### config.mk
export PLATFORM = asap7
export DESIGN_NAME = piso_tx
export DESIGN_NICKNAME = d
export VERILOG_FILES = /design/src/rtl/piso_tx.sv
export SDC_FILE = /design/constraint.sdc
export NUM_CORES = 1
export LEC_CHECK = 0
export BUFFER_PORTS_ARGS = -buffer_cell BUFx2_ASAP7_75t_R
export CELL_PAD_IN_SITES_DETAIL_PLACEMENT = 1
export CELL_PAD_IN_SITES_GLOBAL_PLACEMENT = 1
export CORE_MARGIN = 1.2
export CORE_UTILIZATION = 35
export CORNER = TC
export DETAILED_ROUTE_END_ITERATION = 12
export GPL_ROUTABILITY_DRIVEN = 0
export PLACE_DENSITY_LB_ADDON = 0.1
export SLEW_MARGIN = 20
export SYNTH_ARGS = -nofsm -noshare
export SYNTH_HDL_FRONTEND = slang
export SYNTH_SLANG_ARGS = --single-unit
### constraint.sdc
# times in ps, capacitances in fF
create_clock -name clk -period 465 [get_ports clk]
set_clock_uncertainty 10 [all_clocks]
set_input_delay 23.25 -clock clk [delete_from_list [all_inputs] [get_ports clk]]
set_output_delay 23.25 -clock clk [all_outputs]
set_load 5 [all_outputs]
### src/rtl/piso_tx.sv
// Parallel-in/serial-out transmitter: WIDTH-bit word in over valid/ready, MSB-first serial out.
// Optional even-parity bit after the data bits when PISO_TX_PARITY_EN is defined.
module piso_tx #(
  parameter int unsigned WIDTH = 8
) (
  input  logic             clk,
  input  logic             rst,
  input  logic [WIDTH-1:0] din,
  input  logic             din_valid,
  output logic             din_ready,
  output logic             sdo,
  output logic             sdo_valid,
  output logic             last
);

  localparam int unsigned CW = $clog2(WIDTH + 1);

`ifdef PISO_TX_PARITY_EN
  typedef enum logic [1:0] {IDLE, SHIFT, PARITY} state_t;
  localparam bit HAS_PAR = 1'b1;
  logic par;
`else
  typedef enum logic [1:0] {IDLE, SHIFT} state_t;
  localparam bit HAS_PAR = 1'b0;
`endif

  state_t           state;
  logic [WIDTH-1:0] sreg;
  logic [CW-1:0]    cnt;
  logic             xfer;

  // last is registered and marks the final bit on the wire, so accepting the
  // next word during that bit gives gap-free back-to-back frames.
  assign din_ready = !rst && ((state == IDLE) || last);
  assign xfer      = din_valid && din_ready;

  // cnt holds the number of data bits still to shift after the one on sdo.
  always_ff @(posedge clk) begin
    if (rst) begin
      state     <= IDLE;
      sreg      <= '0;
      cnt       <= '0;
      sdo       <= 1'b0;
      sdo_valid <= 1'b0;
      last      <= 1'b0;
`ifdef PISO_TX_PARITY_EN
      par       <= 1'b0;
`endif
    end else if (xfer) begin
      state     <= SHIFT;
      sdo       <= din[WIDTH-1];
      sdo_valid <= 1'b1;
      sreg      <= {din[WIDTH-2:0], 1'b0};
      cnt       <= CW'(WIDTH - 1);
      last      <= 1'b0;
`ifdef PISO_TX_PARITY_EN
      par       <= ^din;
`endif
    end else if ((state == SHIFT) && (cnt != '0)) begin
      sdo       <= sreg[WIDTH-1];
      sdo_valid <= 1'b1;
      sreg      <= {sreg[WIDTH-2:0], 1'b0};
      cnt       <= cnt - CW'(1);
      last      <= !HAS_PAR && (cnt == CW'(1));
`ifdef PISO_TX_PARITY_EN
    end else if (state == SHIFT) begin
      state     <= PARITY;
      sdo       <= par;
      sdo_valid <= 1'b1;
      last      <= 1'b1;
`endif
    end else begin
      state     <= IDLE;
      sdo       <= 1'b0;
      sdo_valid <= 1'b0;
      last      <= 1'b0;
    end
  end

endmodule
# Yosys cells after proc, flatten, opt, wreduce, memory -nomap -nowiden
# Cells that the tools add are included.
# totals
register_bits	15
input_bits	11
elab_cells	31
output_inout_bits	4
# classes
reduce_logical	10
eq_ne	2
mux	10
addsub	1
bitwise_logic	1
# ops
cell	n
2-to-1 mux 8 bit	2
2-to-1 mux 1 bit	6
2-to-1 mux 3 bit	2
equality test 4 x 1 -> 1 bit, second input constant	1
nonzero test 4 bit	1
subtractor 4 x 1 -> 4 bit, second input constant	1
logical AND 1 bit	3
OR reduction 3 bit	1
zero test 2 bit	1
inequality test 2 bit, second input constant	1
nonzero test 2 bit	1
OR reduction 2 bit	1
zero test 1 bit	1
logical OR 1 bit	1
inverter 1 bit	1

# Logic depth before layout (Yosys ltp)
# Gate-level depths: netlist of the first run.
# logic_depth
word_depth	5
mapped_depth	7
depth_no_buf	4

# Worst setup path after synthesis of the first run
# No wires, ideal clock.
# synth_timing
path_type	register to register
from	register last
to	register sreg[2]
path_stages_with_launch	7
setup_ps	21.5
arrival_ps	212.4
setup_slack_ps	221.1
path_cell_list	DFFHQNx1 -> INVx1 -> OA211x2 -> BUFx6f -> BUFx12f -> OR4x1 -> NAND3x1
# synth_between
elab_chain_len	4
word_cells_on_any_way	5
# synth_lines
element	line	source
from (decl)	13	output logic last
from (signal assigned)	64	last <= !HAS_PAR && (cnt == CW'(1));
logical OR 1 bit (*)	34	assign din_ready = !rst && ((state == IDLE) || last);
logical AND 1 bit (*)	34	
logical AND 1 bit (*)	35	assign xfer = din_valid && din_ready;
2-to-1 mux 8 bit / nonzero test 2 bit (equally long branches)	--	
to (signal assigned)	53	sreg <= {din[WIDTH-2:0], 1'b0};
to (signal assigned)	62	sreg <= {sreg[WIDTH-2:0], 1'b0};
to (decl)	28	logic [WIDTH-1:0] sreg;
# Mark *: on every way between the ends. The rest lies on a longest branch, timed or not.
# A chain may end at the register's enable or synchronous reset.

# Worst setup path after layout of the first run
# layout_timing
from	register state[0]
to	register sreg[2]
# layout_between
elab_chain_len	5
word_cells_on_any_way	7
# layout_lines
element	line	source
from (decl)	27	state_t state;
from (signal assigned)	40	state <= IDLE;
from (signal assigned)	50	state <= SHIFT;
from (signal assigned)	73	state <= IDLE;
zero test 2 bit	34	
logical OR 1 bit	34	
logical AND 1 bit	34	
logical AND 1 bit	35	
2-to-1 mux 8 bit / nonzero test 2 bit (equally long branches)	--	
# Parallel ways exist; a longest one is shown, timed or not.

==> impl_metrics.env, run 1 <==
export IMPL_critPathCaptureType="flop"
export IMPL_clk_latency_ps=44
export IMPL_worstPathRequired_ps=486
export IMPL_ir_drop_v=0.00236
export IMPL_pre_cts_slack_ps=190
export IMPL_core_um2=30.0
export IMPL_cts_buffers=3
export IMPL_ys_types=20
export IMPL_fmax_mhz=3880
export IMPL_cts_tree="built"
export IMPL_maxCapViolCount=0
export IMPL_arrival_ps=278
export IMPL_synthFlopType="DFFHQNx1"
export IMPL_drt_pass1_iter_count=2
export IMPL_synth_area_um2=11.1
export IMPL_slew_viol_final=0
export IMPL_leakagePower_nw=10.3
export IMPL_hp_class="primary input to flop"
export IMPL_grt_pass1_wl_um=334
export IMPL_vias=743
export IMPL_final_cell_mix="BUFx2, DFFHQNx1, OR4x1, NAND2x1, INVx1"
export IMPL_placement_io_buffers=14
export IMPL_worstMarginPinSlew_ps=112
export IMPL_final_layout_size_suffix_gt1_share_pct=35.0
export IMPL_period_needed_ps=258
export IMPL_cp_max_fo=28
export IMPL_fin_util_pct=45.0
export IMPL_clock_path_buffers=2
export IMPL_ant_nets=0
export IMPL_setup_violations=0
export IMPL_crit_type="flop to flop"
export IMPL_ys_seq_elements=15
export IMPL_initial_core_util_pct=36.9
export IMPL_ys_warn_count=1
export IMPL_die_area_um2=64.4
export IMPL_worst_setup_path_start_kind="flop"
export IMPL_grt_overflow=0
export IMPL_async_flop_share_pct=0
export IMPL_period_share_pct=55.5
export IMPL_path_clk_slew_ps=28
export IMPL_setup_tns_ps=0
export IMPL_vias_per_cell=5.20
export IMPL_syn_area_per_cell_um2=0.137
export IMPL_dp_final_hpwl_um=131
export IMPL_drc=0
export IMPL_syn_nets=92
export IMPL_htreeDepth=1
export IMPL_routed_wl_um=185
export IMPL_area_growth_pct=22.0
export IMPL_clock_sinks=15
export IMPL_run_status="finished clean"
export IMPL_ys_seq_area_share_pct=39.5
export IMPL_diodes=0
export IMPL_grt_pass1_vias=782
export IMPL_fin_nets=115
export IMPL_die_w_um=8.03
export IMPL_cts_root_buf="BUFx2"
export IMPL_power_density_mw_per_mm2=5970
export IMPL_io_pins=15
export IMPL_row_count=20
export IMPL_first_iter_violations=15
export IMPL_dieHeight_um=8.03
export IMPL_cts_setup_buffers=0
export IMPL_grt_use_total_pct=3.92
export IMPL_timing_slew_headroom_pct=65.0
export IMPL_grt_max_degree=29
export IMPL_layout_commonest_cell="BUFx2"
export IMPL_grt_setup_unrepaired="false"
export IMPL_hold_viol_final=0
export IMPL_syn_inst=81
export IMPL_nFillCells=196
export IMPL_layout_setup_ws_ps=207
export IMPL_wire_per_inst_um=1.29
[cell usage after synthesis (2+ instances only)]
library cell | instances | area (µm²)
BUFx2 | 2 | 0.146
AND4x1 | 2 | 0.204
OR3x1 | 2 | 0.175
NAND3x1 | 6 | 0.962
AND3x1 | 2 | 0.175
OR4x1 | 14 | 1.43
DFFHQNx1 | 15 | 4.37
NAND2x1 | 10 | 0.875
AOI21x1 | 5 | 0.583
BUFx6f | 2 | 0.292
INVx1 | 8 | 0.350
OA21x2 | 5 | 0.510
[report_power, final]
part           internal, mW  leakage (nW)  switching [mW]
clock               0.00877         0.273          0.0124
sequential           0.0415          3.36         0.00244
combinational       0.00734          6.69         0.00828
total                0.0576          10.3          0.0231
[metrics by stage]
| step | instances | power [mW] | hold WS (ps) | instance area [µm²] |
|---|---|---|---|---|
| after floorplan | 81 | 0.0583 | 20.7 | 11.1 |
| after global placement | 130 | 0.0599 | 39.3 | 12.6 |
| after detailed placement | 130 | 0.0600 | 39.9 | 12.6 |
| after CTS | 143 | 0.0813 | 4.11 | 13.5 |
| after global routing | 143 | 0.0839 | 2.86 | 13.5 |
| final | 143 | 0.0807 | 5.03 | 13.5 |
[what timing repair did]
action,CTS,global route
endpoints found under the hold margin,9,0
hold buffers,9,0
resized for setup,0,0
[per-layer routing]
layer | share of wire, % | up-vias | wire, µm | GRT usage (%)
M5 | 4.9 | 0 | 9 | 2.03
M6 | 0 | 0 | 0 | 0
M7 | 0 | - | 0 | 0
M1 | - | 330 | - | -
M2 | 48 | 382 | 88 | 8.70
M3 | 42 | 22 | 78 | 6.93
M4 | 4.9 | 9 | 9 | 1.61
[cell type report]
class / count / area (µm²) / share of cell area [%]
multi-input cells: 52 / 5.57 / 41.2
flip-flops and latches: 15 / 4.37 / 32.4
repair buffers: 23 / 1.68 / 12.4
well taps: 40 / 1.17 / 8.63
inverters: 9 / 0.437 / 3.24
clock buffers: 4 / 0.292 / 2.16
[sequential cells by signal (all words and copies together), names as in the netlist]
| register | cells |
|---|---|
| cnt | 4 |
| sreg | 7 |
| last | 1 |
| sdo_valid | 1 |
| sdo | 1 |
| state | 1 |
[worst max-delay path, cell delays in order (launching register included)]
cell      delay [ps]
DFFHQNx1          76
OA211x2           80
OR4x1             53
NAND3x1           19
[worst paths after layout]
check,from,endpoint,slack [ps],cells after the start
min reg2reg,sreg[2],sreg[3],52,2
max reg2reg,state[0],sreg[2],207,3
max,state[0],sreg[2],207,3
min,din[3],sreg[4],5,4
[logic make-up (layout without fill, tap and decap cells)]
family	after synthesis	count (layout)	synth area share [%]
AOI/OAI and AO/OA	12	12	11.7
xor gates and xnor gates	1	1	1.45
buffers and inverters	14	36	10.3
DFF	15	15	39.5
and+or+nand+nor	39	39	37.1
(Power assumes the default switching activity.)
==> inputs of run 2 (changes only) <==
Clock period 465 ps to 210 ps, I/O delays scaled along.
==> impl_metrics.env, run 2 (synthesized netlist as in run 1, its figures left out) <==
export IMPL_run_status="finished with violations"
export IMPL_violations="setup timing"
export IMPL_regMostFlops="sreg"
export IMPL_htreeDepth=1
export IMPL_dr_wl_m3_um=104
export IMPL_setup_tns_ps=-10.5
export IMPL_worstPathRequired_ps=233
export IMPL_die_area_um2=64.4
export IMPL_first_iter_violations=22
export IMPL_crit_slowest_cell="DFFHQNx1"
export IMPL_final_cell_mix="BUFx2, DFFHQNx1, OR4x1, BUFx3, NAND2x1"
export IMPL_worstMarginPinSlew_ps=50.8
export IMPL_ir_drop_v=0.00480
export IMPL_pre_cts_slack_ps=-27.1
export IMPL_hold_ws_ps=12.6
export IMPL_setup_violations=6
export IMPL_m4_length_um=14
export IMPL_fmax_mhz=4700
export IMPL_dieHeight_um=8.03
export IMPL_grt_use_total_pct=4.52
export IMPL_final_cells=172
export IMPL_power_density_mw_per_mm2=12000
export IMPL_vias_per_cell=5.28
export IMPL_grt_max_degree=19
export IMPL_cp_max_fo=4
export IMPL_worst_setup_path_start_kind="flop"
export IMPL_core_um2=30.0
export IMPL_routed_wl_um=222
export IMPL_fin_nets=144
export IMPL_critPathCaptureType="flop"
export IMPL_wirelength_m2_um=95
export IMPL_diodes=0
export IMPL_maxCapViolCount=0
export IMPL_grt_pass1_wl_um=389
export IMPL_grt_overflow=0
export IMPL_wire_per_inst_um=1.29
export IMPL_largest_reg_flops=7
export IMPL_initial_core_util_pct=36.9
export IMPL_drt_pass1_iter_count=2
export IMPL_cts_tree="built"
export IMPL_power_frac_comb_pct=27.5
export IMPL_period_needed_ps=213
export IMPL_hp_class="primary input to flop"
export IMPL_pwr_share_clk_pct=23.6
export IMPL_dp_cells=142
export IMPL_p_int_mw=0.140
export IMPL_die_w_um=8.03
export IMPL_clock_path_buffers=2
export IMPL_placement_io_buffers=14
export IMPL_row_count=20
export IMPL_drc=0
export IMPL_critPathTopFamily="simple AND/OR/NAND/NOR gates"
export IMPL_path_cells="AND4x2 -> NOR2x1 -> OR4x1 -> NAND3x1"
export IMPL_area_growth_pct=46.4
export IMPL_timing_slew_headroom_pct=84.1
export IMPL_cpPeakStageDelay_ps=62
export IMPL_slew_viol_final=0
export IMPL_hold_viol_final=0
export IMPL_vias=909
export IMPL_pwr_share_seq_pct=48.9
export IMPL_cts_root_buf="BUFx2"
export IMPL_top_regs="sreg: 7 flops, cnt: 4 flops"
export IMPL_io_pins=15
export IMPL_arrival_ps=235
export IMPL_grt_pass1_vias=929
export IMPL_final_layout_size_suffix_gt1_share_pct=50.8
export IMPL_layout_commonest_cell="BUFx2"
export IMPL_critical_path_buf_inv_count=0
export IMPL_grt_setup_unrepaired="true"
export IMPL_layout_setup_ws_ps=-2.55
export IMPL_period_share_pct=101
export IMPL_cts_buffers=3
export IMPL_netSwitchingFraction_pct=28.0
export IMPL_leakagePower_nw=14.3
export IMPL_crit_type="flop to flop"
export IMPL_path_clk_slew_ps=26
export IMPL_dp_final_hpwl_um=152
export IMPL_clock_sinks=15
export IMPL_p_switching_mw=0.0543
export IMPL_clk_latency_ps=43
export IMPL_ant_nets=0
## run 2: final timing paths
| check | startpoint | to | slack (ps) | cells after the start |
|---|---|---|---|---|
| hold reg to reg | sreg[3] | sreg[4] | 53 | 2 |
| setup / recovery | cnt[1] | sreg[3] | -3 | 4 |
| hold / removal | din[0] | sreg[1] | 13 | 5 |
| setup reg to reg | cnt[1] | sreg[3] | -3 | 4 |
## run 2: power by group through the flow
stage	clock network (mW)	registers, mW	logic [mW]
global route	0.0498	0.0952	0.0563
floorplan	0	0.0999	0.0295
CTS	0.0475	0.0948	0.0527
detailed placement	0	0.0989	0.0405
global placement	0	0.0987	0.0402
finish	0.0457	0.0949	0.0534
## run 2: worst register-to-register path: cells and delay by family (launching register included)
family / cells / stage delay (ps)
flip-flops: 1 / 62
AND/OR/NAND/NOR: 4 / 131
## run 2: repair_timing
item | 4_1_cts | 5_1_grt
setup endpoints to repair | 10 | 9
setup buffers | 4 | 1
endpoints found under the hold margin | 12 | 0
cloned | 2 | 0
pin swaps | 16 | 4
hold buffers | 19 | 0
gates resized for setup | 7 | 1
## run 2: layout make-up
class,instances,area (µm²)
inverters,9,0.452
fillers,231,13.8
repair buffers,51,4.21
clock buffers,4,0.292
well taps,40,1.17
multi-input cells,53,5.73
flip-flops and latches,15,4.37
## run 2: layer usage
metal | track usage [%] | part of all wire, % | up-vias
M3 | 8.82 | 47 | 31
M1 | - | - | 389
M2 | 9.63 | 43 | 481
M4 | 1.86 | 6.3 | 8
M7 | 0 | 0 | -
M6 | 0 | 0 | 0
M5 | 1.71 | 3.2 | 0
## run 2: per-stage QoR
stage | cell area [µm²] | utilization, % | total power, mW
6_report | 16.2 | 54.0 | 0.194
4_1_cts | 16.1 | 53.5 | 0.195
2_1_floorplan | 11.1 | - | 0.129
3_5_place_dp | 13.7 | 45.6 | 0.139
5_1_grt | 16.2 | 54.0 | 0.201
3_3_place_gp | 13.7 | 45.6 | 0.139
